## src/rtl/audio_pkg.sv

```systemverilog
// Shared types and helpers for the audio sample bridge.
// Default widths match a 24-bit stereo I2S path.
package audio_pkg;

  localparam int CODEC_W  = 32;
  localparam int SAMPLE_W = 24;

  function automatic int chan_w(input int n);
    return (n > 1) ? $clog2(n) : 1;
  endfunction

  typedef logic signed [SAMPLE_W-1:0] sample_t;
  typedef logic [chan_w(2)-1:0] chan_t;

  typedef struct packed {
    chan_t   ch;
    sample_t d;
  } entry_t;

endpackage

```

## src/rtl/sample_fifo.sv

```systemverilog
// Synchronous FIFO with flush; extra pointer MSB separates full from empty.
// Read data is the head entry, valid whenever empty is low.
module sample_fifo import audio_pkg::*; #(
  parameter int WIDTH = 25,
  parameter int DEPTH = 4
) (
  input  logic                     clk,
  input  logic                     rst_n,
  input  logic                     flush,
  input  logic                     push,
  input  logic                     pop,
  input  logic [WIDTH-1:0]         din,
  output logic [WIDTH-1:0]         dout,
  output logic                     full,
  output logic                     empty,
  output logic [$clog2(DEPTH):0]   count
);

  localparam int AW = $clog2(DEPTH);

  logic [WIDTH-1:0] mem [DEPTH];
  logic [AW:0]      wptr;
  logic [AW:0]      rptr;
  logic             do_push;
  logic             do_pop;

  assign empty   = (wptr == rptr);
  assign full    = (wptr[AW] != rptr[AW]) &&
                   (wptr[AW-1:0] == rptr[AW-1:0]);
  assign count   = wptr - rptr;
  assign do_pop  = pop && !empty;
  assign do_push = push && (!full || do_pop);
  assign dout    = mem[rptr[AW-1:0]];

  always_ff @(posedge clk or negedge rst_n) begin
    if (!rst_n) begin
      wptr <= '0;
      rptr <= '0;
    end else if (flush) begin
      wptr <= '0;
      rptr <= '0;
    end else begin
      if (do_push) wptr <= wptr + 1'b1;
      if (do_pop)  rptr <= rptr + 1'b1;
    end
  end

  always_ff @(posedge clk) begin
    if (do_push && !flush) mem[wptr[AW-1:0]] <= din;
  end

endmodule

```

## src/rtl/audio_stream_bridge.sv

```systemverilog
// I2S sample bridge: channel-tagged RX buffering toward the core,
// TX buffering toward the DAC with attenuation, bypass and fault flags.
module audio_stream_bridge import audio_pkg::*; #(
  parameter int CODEC_WIDTH  = CODEC_W,
  parameter int SAMPLE_WIDTH = SAMPLE_W,
  parameter int SAMPLE_LSB   = 0,
  parameter int NUM_CH       = 2,
  parameter int FIFO_DEPTH   = 4
) (
  input  logic                        lmmi_clk_i,
  input  logic                        reset_n_i,
  input  logic                        enable_i,
  input  logic                        bypass_i,
  input  logic [3:0]                  conf_shift_i,
  input  logic                        clr_status_i,
  input  logic                        ws_i,
  input  logic [CODEC_WIDTH-1:0]      adc_data_i,
  input  logic                        adc_valid_i,
  output logic [SAMPLE_WIDTH-1:0]     m_data_o,
  output logic [chan_w(NUM_CH)-1:0]   m_ch_o,
  output logic                        m_valid_o,
  input  logic                        m_ready_i,
  input  logic [SAMPLE_WIDTH-1:0]     s_data_i,
  input  logic [chan_w(NUM_CH)-1:0]   s_ch_i,
  input  logic                        s_valid_i,
  output logic                        s_ready_o,
  input  logic                        dac_request_i,
  output logic [CODEC_WIDTH-1:0]      dac_data_o,
  output logic                        rx_ovf_o,
  output logic                        tx_udf_o,
  output logic                        tx_misalign_o
);

  localparam int CW = chan_w(NUM_CH);
  localparam int EW = CW + SAMPLE_WIDTH;
  localparam int AW = $clog2(FIFO_DEPTH);
  localparam logic [CW-1:0] LAST_CH  = CW'(NUM_CH - 1);
  localparam logic [AW:0]   FULL_CNT = (AW+1)'(FIFO_DEPTH);

  function automatic logic [CW-1:0] ch_next(input logic [CW-1:0] c);
    return (c == LAST_CH) ? '0 : c + 1'b1;
  endfunction

  logic [2:0]    ws_sr;
  logic          ws_fall;
  logic          sync_q;
  logic          run_q;
  logic [CW-1:0] rx_cnt;
  logic [CW-1:0] tx_cnt;
  logic [CW-1:0] rx_tag;

  logic [EW-1:0] rx_din, rx_dout, tx_din, tx_dout;
  logic          rx_push, rx_pop, rx_full, rx_empty;
  logic          tx_push, tx_pop, tx_full, tx_empty;
  logic [AW:0]   rx_count, tx_count;
  logic          move, serve;

  logic [CW-1:0]                  tx_ch;
  logic signed [SAMPLE_WIDTH-1:0] tx_smp;
  logic signed [SAMPLE_WIDTH-1:0] tx_shf;
  logic [CODEC_WIDTH-1:0]         slot;
  logic ovf_evt, udf_evt, mis_evt;
  logic unused_bits;

  assign unused_bits = ^adc_data_i;

  assign ws_fall = ws_sr[2] & ~ws_sr[1];
  assign rx_tag  = sync_q ? '0 : rx_cnt;
  assign rx_push = adc_valid_i & enable_i;
  assign rx_din  = {rx_tag, adc_data_i[SAMPLE_LSB +: SAMPLE_WIDTH]};

  // Bypass moves one entry per cycle straight from RX to TX.
  assign move = enable_i & bypass_i &
                (rx_count != '0) & (tx_count != FULL_CNT);

  assign m_valid_o = enable_i & ~bypass_i & ~rx_empty;
  assign m_data_o  = rx_dout[SAMPLE_WIDTH-1:0];
  assign m_ch_o    = rx_dout[EW-1 -: CW];
  assign rx_pop    = move | (m_valid_o & m_ready_i);
  assign ovf_evt   = rx_push & rx_full & ~rx_pop;

  assign s_ready_o = run_q & enable_i & ~bypass_i & ~tx_full;
  assign tx_push   = move | (s_valid_i & s_ready_o);
  assign tx_din    = bypass_i ? rx_dout : {s_ch_i, s_data_i};

  assign serve   = dac_request_i & enable_i;
  assign tx_pop  = serve;
  assign tx_ch   = tx_dout[EW-1 -: CW];
  assign tx_smp  = tx_dout[SAMPLE_WIDTH-1:0];
  assign tx_shf  = tx_smp >>> conf_shift_i;
  assign udf_evt = serve & tx_empty;
  assign mis_evt = serve & ~tx_empty & (tx_ch != tx_cnt);

  always_comb begin
    slot = '0;
    slot[SAMPLE_LSB +: SAMPLE_WIDTH] = tx_shf;
  end

  sample_fifo #(.WIDTH(EW), .DEPTH(FIFO_DEPTH)) u_rx_fifo (
    .clk   (lmmi_clk_i),
    .rst_n (reset_n_i),
    .flush (~enable_i),
    .push  (rx_push),
    .pop   (rx_pop),
    .din   (rx_din),
    .dout  (rx_dout),
    .full  (rx_full),
    .empty (rx_empty),
    .count (rx_count)
  );

  sample_fifo #(.WIDTH(EW), .DEPTH(FIFO_DEPTH)) u_tx_fifo (
    .clk   (lmmi_clk_i),
    .rst_n (reset_n_i),
    .flush (~enable_i),
    .push  (tx_push),
    .pop   (tx_pop),
    .din   (tx_din),
    .dout  (tx_dout),
    .full  (tx_full),
    .empty (tx_empty),
    .count (tx_count)
  );

  always_ff @(posedge lmmi_clk_i or negedge reset_n_i) begin
    if (!reset_n_i) begin
      ws_sr  <= '0;
      sync_q <= 1'b0;
      run_q  <= 1'b0;
    end else begin
      ws_sr  <= {ws_sr[1:0], ws_i};
      sync_q <= ws_fall | (sync_q & ~rx_push);
      run_q  <= 1'b1;
    end
  end

  always_ff @(posedge lmmi_clk_i or negedge reset_n_i) begin
    if (!reset_n_i) begin
      rx_cnt <= '0;
      tx_cnt <= '0;
    end else if (!enable_i) begin
      rx_cnt <= '0;
      tx_cnt <= '0;
    end else begin
      if (adc_valid_i) rx_cnt <= ch_next(rx_tag);
      if (serve) tx_cnt <= tx_empty ? ch_next(tx_cnt) : ch_next(tx_ch);
    end
  end

  // A new fault in the clearing cycle keeps its flag set.
  always_ff @(posedge lmmi_clk_i or negedge reset_n_i) begin
    if (!reset_n_i) begin
      dac_data_o    <= '0;
      rx_ovf_o      <= 1'b0;
      tx_udf_o      <= 1'b0;
      tx_misalign_o <= 1'b0;
    end else begin
      if (dac_request_i)
        dac_data_o <= (serve & ~tx_empty) ? slot : '0;
      rx_ovf_o      <= ovf_evt | (rx_ovf_o & ~clr_status_i);
      tx_udf_o      <= udf_evt | (tx_udf_o & ~clr_status_i);
      tx_misalign_o <= mis_evt | (tx_misalign_o & ~clr_status_i);
    end
  end

endmodule

```

## config.mk

```make
export PLATFORM = asap7
export DESIGN_NAME = audio_stream_bridge
export DESIGN_NICKNAME = d
export VERILOG_FILES = /design/src/rtl/audio_pkg.sv /design/src/rtl/sample_fifo.sv /design/src/rtl/audio_stream_bridge.sv
export SDC_FILE = /design/constraint.sdc
export NUM_CORES = 1
export LEC_CHECK = 0
export BUFFER_PORTS_ARGS = -buffer_cell BUFx2_ASAP7_75t_R
export CAP_MARGIN = 20
export CORE_MARGIN = 0.5
export CORE_UTILIZATION = 55
export CORNER = TC
export CTS_CLUSTER_DIAMETER = 15
export CTS_CLUSTER_SIZE = 10
export DETAILED_ROUTE_END_ITERATION = 12
export PLACE_DENSITY = 0.76
export RECOVER_POWER = 25
export SLEW_MARGIN = 10
export SYNTH_ARGS = -nofsm -noshare
export SYNTH_HDL_FRONTEND = slang
export SYNTH_HIERARCHICAL = 1
export SYNTH_MINIMUM_KEEP_SIZE = 0
export SYNTH_SLANG_ARGS = --single-unit
```

## constraint.sdc

```tcl
# times in ps, capacitances in fF
create_clock -name lmmi_clk_i -period 740 [get_ports lmmi_clk_i]
set_clock_uncertainty 5 [all_clocks]
set_input_delay 0 -clock lmmi_clk_i [delete_from_list [all_inputs] [get_ports lmmi_clk_i]]
set_output_delay 0 -clock lmmi_clk_i [all_outputs]
set_load 2 [all_outputs]
```

==> metrics.md, run 1 <==
| Metric | Value |
|---|---|
| Outcome | `finished, final reports clean` |
| Cell with the most instances after synthesis | `AO21x1` |
| DR iter-0 viols | `300` |
| Wire length on M2 | `1.51 mm` |
| GPL Wtd Cong | `0.568` |
| Total wire length | `4.33 mm` |
| Worst skew pair latency | `103 ps` |
| Finish-stage setup viols | `0` |
| Worst Path Required | `821 ps` |
| Number of synthesized register bits | `246` |
| Vias per inst | `7.31` |
| Setup TNS | `0 ps` |
| DR WL/cell | `2.06 µm` |
| Core box area | `347 µm²` |
| Mapped Cells | `1565` |
| Die H | `19.7 µm` |
| Yosys top cell by area | `DFFHQNx1` |
| Antenna cells | `0` |
| Sink Count | `246` |
| H-tree lvl count | `1` |
| CTS tree | `built` |
| TritonCTS Buffers | `28` |
| Worst Path Arrival | `655 ps` |
| Final Max Tran Viols | `0` |
| Critical path fanouts, max | `49` |
| Finished Cell Area | `225 µm²` |
| CTS clock-pin slew for the worst setup and hold paths | `16 ps` |
| Num rows | `69` |
| RSZ-0062 raised after global routing | `false` |
| I/O pin count | `133` |
| Number of max-cap violations | `0` |
| Crit. End Element | `flop` |
| Tmin final | `574 ps` |
| Wire length on M3 | `2.32 mm` |
| Synth cell types | `45` |
| Max rail drop VDD | `2.20 mV` |
| Wire length on M4 | `373 µm` |
| Placed cell area | `197 µm²` |
| Ys flop type | `DFFHQNx1` |
| Final Hold Fails | `0` |
| Total number of vias | `15367` |
| Setup Buffers After CTS | `0` |
| Reg2reg path depth | `11` |
| Synth top area cells | `DFFHQNx1 30%, AO21x1 16%, DFFASRHQNx1 9.1%, AND3x1 7.3%, INVx1 5.0%` |
| Fmax | `1740 MHz` |
| Final period util | `77.6%` |
| Worst setup path start | `u_rx_fifo/rptr[1]` |
| Area Growth Syn to Fin | `17.2%` |
| Maximum clock path buffer count | `3` |
| Gr ovfl total | `0` |
| Die footprint | `388 µm²` |
| Syn_area_per_cell | `0.123 µm²` |
| Leak | `199 nW` |
| Slew headroom | `17.0%` |
| ANT nets after route | `0` |
| Nets | `2032` |
| Hold depth | `7` |
| Asr flop ratio synth | `18.7%` |
| Initial core utilization | `55.4%` |
| Port buffer count | `116` |
| Gr usage total | `13.3%` |
| Commonest cells post-synth | `351 x AO21x1, 218 x INVx1, 200 x DFFHQNx1` |
| Area fraction of the dominant cell type after synthesis | `30.3%` |
| PD cells | `5290 nW/µm²` |
| First-pass GRT wire length | `6.84 mm` |
| Largest net degree at the start of global routing | `105` |
| Post-DP HPWL | `2.56 mm` |
| DR DRC count | `0` |
| Share of cells above drive strength 1 | `33.1%` |
| R2R setup slack | `166 ps` |
| Min-delay worst type | `input pin to flop` |
| Worst-Margin Slew | `265 ps` |
| Seq/Total Area, Yosys | `39.4%` |
| Reg2reg start | `u_rx_fifo/rptr[1]` |
| Die extent in x | `19.7 µm` |
| Vias in the first global route | `14204` |
| DRT Pass-1 Iters | `6` |
| Cell Area, Synth | `192 µm²` |
| Kind of critical path | `flop to flop` |
| Synth Warn # | `34` |
| Final Power | `1.19 mW` |
| Worst Hold Launch | `s_data_i[13]` |
| Crit path launch type | `flop` |
| Root Buffer Master | `BUFx4` |
-- stage by stage --
stage	utilization, %	setup WS, ps	cells	hold slack [ps]
final	64.9	166	2103	2.99
after global placement	56.8	190	1758	0.398
after floorplan	-	240	1616	-26.2
after global routing	64.9	147	2103	0.237
after CTS	64.9	190	2101	0.195
after detailed placement	56.8	183	1758	0.579
-- timing repair --
action	in CTS	in global routing
hold buffers	307	2
endpoints found under the hold margin	284	3
gates resized for setup	0	0
-- final timing paths --
kind / to
worst min register to register: ws_sr[1]
worst min-delay path: u_tx_fifo/mem[3][13]
worst max register to register: u_rx_fifo/mem[1][8]
max in group asynchronous: dac_data_o[10]
worst max-delay path: u_rx_fifo/mem[1][8]
min in group asynchronous: ws_sr[1]
-- cell usage in the layout, fill, tap and decap left out, types with 4 or more instances in the layout --
master	Yosys	layout
AND2x2	48	48
AND2x4	4	4
AND3x1	161	161
AND4x1	8	8
AO21x1	351	351
AO221x1	6	6
AO222x2	4	4
AO22x1	12	12
AO32x1	7	7
AOI211x1	7	7
AOI21x1	66	66
AOI22x1	6	6
BUFx2	97	434
BUFx3	15	8
BUFx8	0	25
DFFASRHQNx1	46	46
DFFHQNx1	200	200
INVx1	218	218
NAND2x1	62	62
NAND2x2	8	8
NOR2x1	65	65
OA211x2	71	71
OA21x2	14	14
OAI21x1	8	8
OAI22x1	12	12
OR2x2	5	5
OR3x1	13	13
TIEHIx1	3	47
TIELOx1	1	8
XNOR2x2	9	9
-- cell families (layout without fill, tap and decap cells) --
logic type	after synthesis	after routing	share of synthesized area, %
compound gates	569	569	30.1
xor+xnor	11	11	0.918
fa+ha+maj	2	2	0.212
buf+inv	347	696	10.9
flops	246	246	39.4
other cells	4	55	0.0910
simple gates	386	386	18.3
-- worst max-delay path: stages, from the launching register on --
cell and delay (ps):
DFFASRHQNx1 55, BUFx2 63, FAx1 51, XNOR2x2 44, OR3x1 30, AND4x1 22, AO21x1 27, OR4x1 91
BUFx3 86, AOI21x1 25, AO21x1 21, BUFx2 19
-- final cells by class --
cell class	instances	area [µm²]
fill	1765	122
multi-input combinational	968	95.3
sequential	246	75.8
timing repair buffer	439	32.3
inverter	221	9.77
clock buffer	35	5.55
tap	138	4.02
tie	55	2.41
clock inverter	1	0.0729
-- power by group --
group / internal (mW) / leakage [nW] / switching, mW / total (mW)
sequential: 0.490 / 51.7 / 0.0442 / 0.534
clock: 0.143 / 7.53 / 0.132 / 0.274
combinational: 0.201 / 140 / 0.182 / 0.383
-- flip-flops by register name (all words and copies together), names as in the netlist, 3 cells and up --
register,cells
dac_data_o,24
u_tx_fifo/wptr,3
u_tx_fifo/mem,100
ws_sr,3
u_rx_fifo/mem,100
u_rx_fifo/rptr,3
u_rx_fifo/wptr,3
u_tx_fifo/rptr,3
-- layer usage --
layer / global-route usage [%] / vias to the layer above / share of wire, %
M1: - / 6001 / -
M2: 29.6 / 8257 / 35
M3: 30.1 / 968 / 54
M4: 1.73 / 141 / 8.6
M5: 2.58 / 0 / 2.8
M6: 0 / 0 / 0
M7: 0 / - / 0
(Power assumes the default switching activity.)
==> inputs of run 2 (changes only) <==
==> constraint.sdc (replaced) <==
# times in ps, capacitances in fF
create_clock -name lmmi_clk_i -period 540 [get_ports lmmi_clk_i]
set_clock_uncertainty 5 [all_clocks]
set_input_delay 0 -clock lmmi_clk_i [delete_from_list [all_inputs] [get_ports lmmi_clk_i]]
set_output_delay 0 -clock lmmi_clk_i [all_outputs]
set_load 2 [all_outputs]
==> metrics.md, run 2 (synthesized netlist as in run 1, its figures left out) <==
| Metric | Value |
|---|---|
| Outcome | `finished, final reports clean (unchanged)` |
| Crit. End Element | `flop (unchanged)` |
| Slew headroom | `22.0% (was 17.0%)` |
| Delay of the slowest critical-path stage | `86 ps (was 91 ps)` |
| TritonCTS Buffers | `28 (unchanged)` |
| Number of max-cap violations | `0 (unchanged)` |
| Post-DP HPWL | `2.61 mm (was 2.56 mm)` |
| Total wire length | `4.28 mm (was 4.33 mm)` |
| First-pass GRT wire length | `6.73 mm (was 6.84 mm)` |
| Nets | `2042 (was 2032)` |
| Crit path launch type | `flop (unchanged)` |
| RSZ-0062 raised after global routing | `false (unchanged)` |
| Leading cell type in the layout, fill and taps excluded | `BUFx2 (unchanged)` |
| Fmax | `1970 MHz (was 1740 MHz)` |
| PD cells | `7170 nW/µm² (was 5290 nW/µm²)` |
| DR DRC count | `0 (unchanged)` |
| Die extent in x | `19.7 µm (unchanged)` |
| Worst Path Arrival | `586 ps (was 655 ps)` |
| CP Buf/Inv Count | `1 (was 3)` |
| Sink Count | `246 (unchanged)` |
| ANT nets after route | `0 (unchanged)` |
| Worst Path Required | `619 ps (was 821 ps)` |
| Vias in the first global route | `13926 (was 14204)` |
| Final Hold Fails | `0 (unchanged)` |
| Core box area | `347 µm² (unchanged)` |
| Final Max Tran Viols | `0 (unchanged)` |
| R2R setup slack | `33 ps (was 166 ps)` |
| Antenna cells | `0 (unchanged)` |
| Setup TNS | `0 ps (unchanged)` |
| Worst slack at placement | `36.5 ps (was 183 ps)` |
| DR WL/cell | `2.03 µm (was 2.06 µm)` |
| Worst Hold Launch | `s_data_i[2] (was s_data_i[13])` |
| Hold depth | `7 (unchanged)` |
| Maximum clock path buffer count | `3 (unchanged)` |
| Area Growth Syn to Fin | `17.7% (was 17.2%)` |
| CTS Hold Bufs | `304 (was 307)` |
| Critical Path Slowest Stage Cell | `NAND2x2 (was OR4x1)` |
| Leak | `202 nW (was 199 nW)` |
| Final period util | `93.9% (was 77.6%)` |
| Worst-Margin Slew | `250 ps (was 265 ps)` |
| Finished Cell Area | `226 µm² (was 225 µm²)` |
| Most frequent cells in the layout | `431 x BUFx2, 351 x AO21x1, 218 x INVx1 (was 434 x BUFx2, 351 x AO21x1, 218 x INVx1)` |
| Wire length on M4 | `409 µm (was 373 µm)` |
| CP delay by family, top | `simple AND/OR/NAND/NOR gates (was buffers and inverters)` |
| Max rail drop VDD | `2.56 mV (was 2.20 mV)` |
| DRT Pass-1 Iters | `4 (was 6)` |
| Num rows | `69 (unchanged)` |
| Root Buffer Master | `BUFx4 (unchanged)` |
| Vias per inst | `7.28 (was 7.31)` |
| Largest net degree at the start of global routing | `105 (unchanged)` |
| Hold_ws | `3.04 ps (was 2.99 ps)` |
| Critical path fanouts, max | `25 (was 49)` |
| Net Sw Frac | `30.3% (was 30.0%)` |
| Min-delay worst type | `input pin to flop (unchanged)` |
| Sequential power share | `45.1% (was 44.8%)` |
| CTS tree | `built (unchanged)` |
| CTS clock-pin slew for the worst setup and hold paths | `16 ps (about the same)` |
| Hold path endpoint | `u_tx_fifo/mem[3][2] (was u_tx_fifo/mem[3][13])` |
| Finish-stage setup viols | `0 (unchanged)` |
| Initial core utilization | `55.4% (unchanged)` |
| Reg2reg path depth | `10 (was 11)` |
| Die footprint | `388 µm² (unchanged)` |
| Final instance count without filler cells | `2113 (was 2103)` |
| Dpl cells | `1770 (was 1758)` |
| Total number of vias | `15391 (was 15367)` |
| GPL Wtd Cong | `0.556 (was 0.568)` |
| I/O pin count | `133 (unchanged)` |
| Post-CTS Resized | `0 (unchanged)` |
| Gr ovfl total | `0 (unchanged)` |
| Wire length on M3 | `2.28 mm (was 2.32 mm)` |
| Wire length on M2 | `1.48 mm (was 1.51 mm)` |
| Kind of critical path | `flop to flop (unchanged)` |
| Final Power | `1.62 mW (was 1.19 mW)` |
| Worst r2r dst | `u_rx_fifo/mem[0][15] (was u_rx_fifo/mem[1][8])` |
| Gr usage total | `13.1% (was 13.3%)` |
| Worst setup margin | `33.0 ps (was 166 ps)` |
| Port buffer count | `116 (unchanged)` |
| Reg2reg start | `u_rx_fifo/wptr[0] (was u_rx_fifo/rptr[1])` |
| Final Util | `65.2% (was 64.9%)` |
| Setup Buffers After CTS | `0 (unchanged)` |
| Tmin final | `507 ps (was 574 ps)` |
| Share of cells above drive strength 1 | `33.5% (was 33.1%)` |
| Worst path cell trace | `INVx1 > OR2x2 > FAx1 > XNOR2x2 > OR3x1 > AND4x1 > AO21x1 > OR4x1 > NAND2x2 > AO21x1 (was BUFx2 > FAx1 > XNOR2x2 > OR3x1 > AND4x1 > AO21x1 > OR4x1 > BUFx3 > AOI21x1 > AO21x1 > BUFx2)` |
| Cell mode on critical path | `AO21x1` |
| DR iter-0 viols | `391 (was 300)` |
| Clock power frac | `22.4% (was 23.0%)` |
| Power share of the combinational group | `32.5% (was 32.2%)` |
| Die H | `19.7 µm (unchanged)` |
| Worst skew pair latency | `101 ps (was 103 ps)` |
| H-tree lvl count | `1 (unchanged)` |
| P_int | `1.13 mW (was 834 µW)` |
| Placed cell area | `198 µm² (was 197 µm²)` |
| Sw Pwr | `491 µW (was 358 µW)` |
==> run 2: area by class of cell <==
type	instances	area [µm²]
multi-input combinational	968	95.3
tap	138	4.02
fill	1712	121
sequential	246	75.8
tie	55	2.41
clock inverter	1	0.0729
timing repair buffer	449	33.5
inverter	221	9.77
clock buffer	35	5.29
==> run 2: per-layer routing <==
layer / up-vias / track usage (%) / share of wire [%]
M7: - / 0 / 0
M6: 2 / 0 / 0
M5: 2 / 2.28 / 2.5
M4: 157 / 1.95 / 9.6
M3: 995 / 29.3 / 53
M2: 8214 / 29.5 / 35
M1: 6021 / - / -
==> run 2: how the worst max path moves through the flow <==
| stage | from | to | slack, ps | depth (start not counted) |
|---|---|---|---|---|
| after floorplan | u_tx_fifo/rptr[0] | u_tx_fifo/mem[1][10] | 40 | 15 |
| after global placement | u_rx_fifo/wptr[0] | u_rx_fifo/mem[0][12] | 40 | 10 |
| after detailed placement | u_rx_fifo/wptr[0] | u_rx_fifo/mem[0][9] | 37 | 10 |
| after CTS | u_rx_fifo/wptr[0] | u_rx_fifo/mem[0][15] | 39 | 10 |
| after global routing | u_rx_fifo/wptr[0] | u_rx_fifo/mem[0][19] | 22 | 10 |
| final | u_rx_fifo/wptr[0] | u_rx_fifo/mem[0][15] | 33 | 10 |
==> run 2: worst min-delay path, stage by stage <==
cell and delay (ps):
BUFx2 15, BUFx2 17, BUFx2 17, AO21x1 20, BUFx2 21, AND3x1 15
AO21x1 17
==> run 2: power by group through the flow <==
stage	clock network, mW	registers [mW]	logic [mW]
4_1_cts	0.362	0.731	0.518
5_1_grt	0.380	0.736	0.549
2_1_floorplan	0	0.742	0.373
3_3_place_gp	0	0.746	0.435
3_5_place_dp	0	0.747	0.439
6_report	0.363	0.732	0.527
==> inputs of run 3 (changes only) <==
==> constraint.sdc (replaced) <==
# times in ps, capacitances in fF
create_clock -name lmmi_clk_i -period 540 [get_ports lmmi_clk_i]
set_clock_uncertainty 5 [all_clocks]
set_input_delay 81 -clock lmmi_clk_i [delete_from_list [all_inputs] [get_ports lmmi_clk_i]]
set_output_delay 81 -clock lmmi_clk_i [all_outputs]
set_load 2 [all_outputs]
==> metrics.md, run 3 (synthesized netlist as in run 1, its figures left out) <==
| Metric | Value |
|---|---|
| Outcome | `finished, final reports clean (unchanged)` |
| Multi-input logic area | `95.3 µm² (unchanged)` |
| Die extent in x | `19.7 µm (unchanged)` |
| Most frequent cells in the layout | `351 x AO21x1, 217 x INVx1, 200 x DFFHQNx1 (was 431 x BUFx2, 351 x AO21x1, 218 x INVx1)` |
| DR iter-0 viols | `387 (was 391)` |
| Worst-Margin Slew | `312 ps (was 250 ps)` |
| Number of max-cap violations | `0 (unchanged)` |
| Cell mode on critical path | `AO21x1 (unchanged)` |
| I/O pin count | `133 (unchanged)` |
| Fmax | `1890 MHz (was 1970 MHz)` |
| Reg2reg path depth | `11 (was 10)` |
| Antenna cells | `0 (unchanged)` |
| Hold_ws | `6.57 ps (was 3.04 ps)` |
| DR DRC count | `0 (unchanged)` |
| ANT nets after route | `0 (unchanged)` |
| Initial core utilization | `55.4% (unchanged)` |
| Maximum clock path buffer count | `3 (unchanged)` |
| Reg2reg start | `u_tx_fifo/wptr[0] (was u_rx_fifo/wptr[0])` |
| CTS tree | `built (unchanged)` |
| Final Util | `59.4% (was 65.2%)` |
| Worst Path Arrival | `442 ps (was 586 ps)` |
| Wire length on M3 | `2.00 mm (was 2.28 mm)` |
| Critical path fanouts, max | `104 (was 25)` |
| Worst Path Required | `454 ps (was 619 ps)` |
| Num rows | `69 (unchanged)` |
| Leading cell type in the layout, fill and taps excluded | `AO21x1 (was BUFx2)` |
| Worst setup path endpoint | `m_data_o[11] (was u_rx_fifo/mem[0][15])` |
| Placed cell area | `198 µm² (about the same)` |
| Setup TNS | `0 ps (unchanged)` |
| Reg area | `75.8 µm² (unchanged)` |
| Final Hold Fails | `0 (unchanged)` |
| Sink Count | `246 (unchanged)` |
| Filler cell count | `1866 (was 1712)` |
| Final period util | `97.8% (was 93.9%)` |
| Critical Path Slowest Stage Cell | `DFFASRHQNx1 (was NAND2x2)` |
| Worst path cell trace | `BUFx6f > NOR2x1 > AO21x1 > AO21x1 > BUFx2 (was INVx1 > OR2x2 > FAx1 > XNOR2x2 > OR3x1 > AND4x1 > AO21x1 > OR4x1 > NAND2x2 > AO21x1)` |
| Share of cells above drive strength 1 | `22.5% (was 33.5%)` |
| Worst r2r dst | `u_rx_fifo/mem[0][10] (was u_rx_fifo/mem[0][15])` |
| DR WL/cell | `2.10 µm (was 2.03 µm)` |
| Nets | `1762 (was 2042)` |
| R2R setup slack | `26 ps (was 33 ps)` |
| Max rail drop VDD | `2.53 mV (was 2.56 mV)` |
| Delay of the slowest critical-path stage | `69 ps (was 86 ps)` |
| Worst skew pair latency | `101 ps (about the same)` |
| Gr ovfl total | `0 (unchanged)` |
| Leak | `183 nW (was 202 nW)` |
| Worst setup path start | `u_rx_fifo/rptr[0] (was u_rx_fifo/wptr[0])` |
| Finished Cell Area | `206 µm² (was 226 µm²)` |
| TritonCTS Buffers | `28 (unchanged)` |
| Die H | `19.7 µm (unchanged)` |
| Root Buffer Master | `BUFx4 (unchanged)` |
| Post-DP HPWL | `2.56 mm (was 2.61 mm)` |
| Port buffer count | `116 (unchanged)` |
| Final Power | `1.55 mW (was 1.62 mW)` |
| Finish-stage setup viols | `0 (unchanged)` |
| GPL Wtd Cong | `0.554 (was 0.556)` |
| CP delay by family, top | `buffers and inverters (was simple AND/OR/NAND/NOR gates)` |
| Final Max Tran Viols | `0 (unchanged)` |
| Min-delay worst type | `input pin to asynchronous set/reset pin (was input pin to flop)` |
| Vias per inst | `7.51 (was 7.28)` |
| First-pass GRT wire length | `6.07 mm (was 6.73 mm)` |
| Core box area | `347 µm² (unchanged)` |
| Area Growth Syn to Fin | `7.28% (was 17.7%)` |
| Crit. End Element | `output pin (was flop)` |
| Kind of critical path | `flop to output pin (was flop to flop)` |
| Largest net degree at the start of global routing | `105 (unchanged)` |
| Wire length on M4 | `297 µm (was 409 µm)` |
| Total number of vias | `13772 (was 15391)` |
| Setup Buffers After CTS | `0 (unchanged)` |
| CP Depth | `5 (was 10)` |
| Gr usage total | `11.8% (was 13.1%)` |
| Tmin final | `528 ps (was 507 ps)` |
| PD cells | `7520 nW/µm² (was 7170 nW/µm²)` |
| CP Buf/Inv Count | `2 (was 1)` |
| Die footprint | `388 µm² (unchanged)` |
| Slew headroom | `2.51% (was 22.0%)` |
| RSZ-0062 raised after global routing | `false (unchanged)` |
| Wire length on M2 | `1.45 mm (was 1.48 mm)` |
| Vias in the first global route | `12389 (was 13926)` |
| Crit path launch type | `flop (unchanged)` |
| H-tree lvl count | `1 (unchanged)` |
| CTS clock-pin slew for the worst setup and hold paths | `16 ps (about the same)` |
| Total wire length | `3.85 mm (was 4.28 mm)` |
| DRT Pass-1 Iters | `5 (was 4)` |
-- run 3: cell count changes in the layout (fill, tap and decap cells not counted) --
cell and change:
INVx2 +1, BUFx3 -3, BUFx8 -1, BUFx24 +1, INVx1 -1, BUFx10 +1
BUFx6f +1, BUFx2 -279
-- run 3: routing by layer --
metal  part of all wire (%)  vias up  GRT usage, %
M4                      7.7      127          1.66
M2                       38     7445          27.4
M6                        0        0             0
M3                       52      739          26.0
M5                      2.5        0          1.92
M7                        0        -             0
M1                        -     5461             -
-- run 3: power breakdown --
part	total (mW)	switching [mW]	internal, mW	leakage [nW]
sequential	0.731	0.0595	0.671	51.7
combinational	0.445	0.226	0.218	124
clock	0.374	0.178	0.195	7.53
-- run 3: worst min path at each step --
| stage | start | end | slack [ps] |
|---|---|---|---|
| 6_report | reset_n_i | rx_cnt | 7 |
| 5_1_grt | m_ready_i | rx_ovf_o | 4 |
| 4_1_cts | adc_data_i[1] | u_rx_fifo/mem[1][1] | 0.3 |
| 3_5_place_dp | ws_sr[0] | ws_sr[1] | 43 |
| 3_3_place_gp | ws_sr[0] | ws_sr[1] | 43 |
| 2_1_floorplan | ws_sr[0] | ws_sr[1] | 42 |
-- run 3: metrics by stage --
| step | setup slack (ps) | cells |
|---|---|---|
| global placement | 32.9 | 1768 |
| CTS | 31.4 | 1828 |
| global route | 14.2 | 1833 |
| floorplan | 39.9 | 1616 |
| finish | 11.7 | 1833 |
| detailed placement | 33.8 | 1768 |
-- run 3: area by class of cell --
type                       instances  share of cell area, %
clock buffer                      35                   2.69
clock inverter                     1                 0.0354
inverter                         221                   4.75
multi-input combinational        968                   46.2
sequential                       246                   36.7
tap                              138                   1.95
tie                               55                   1.17
timing repair buffer             169                   6.45
-- run 3: repair_timing --
action | 4_1_cts | 5_1_grt
hold endpoints to repair | 22 | 5
gates resized for setup | 1 | 0
setup endpoints to repair | 22 | 0
hold buffers | 24 | 5
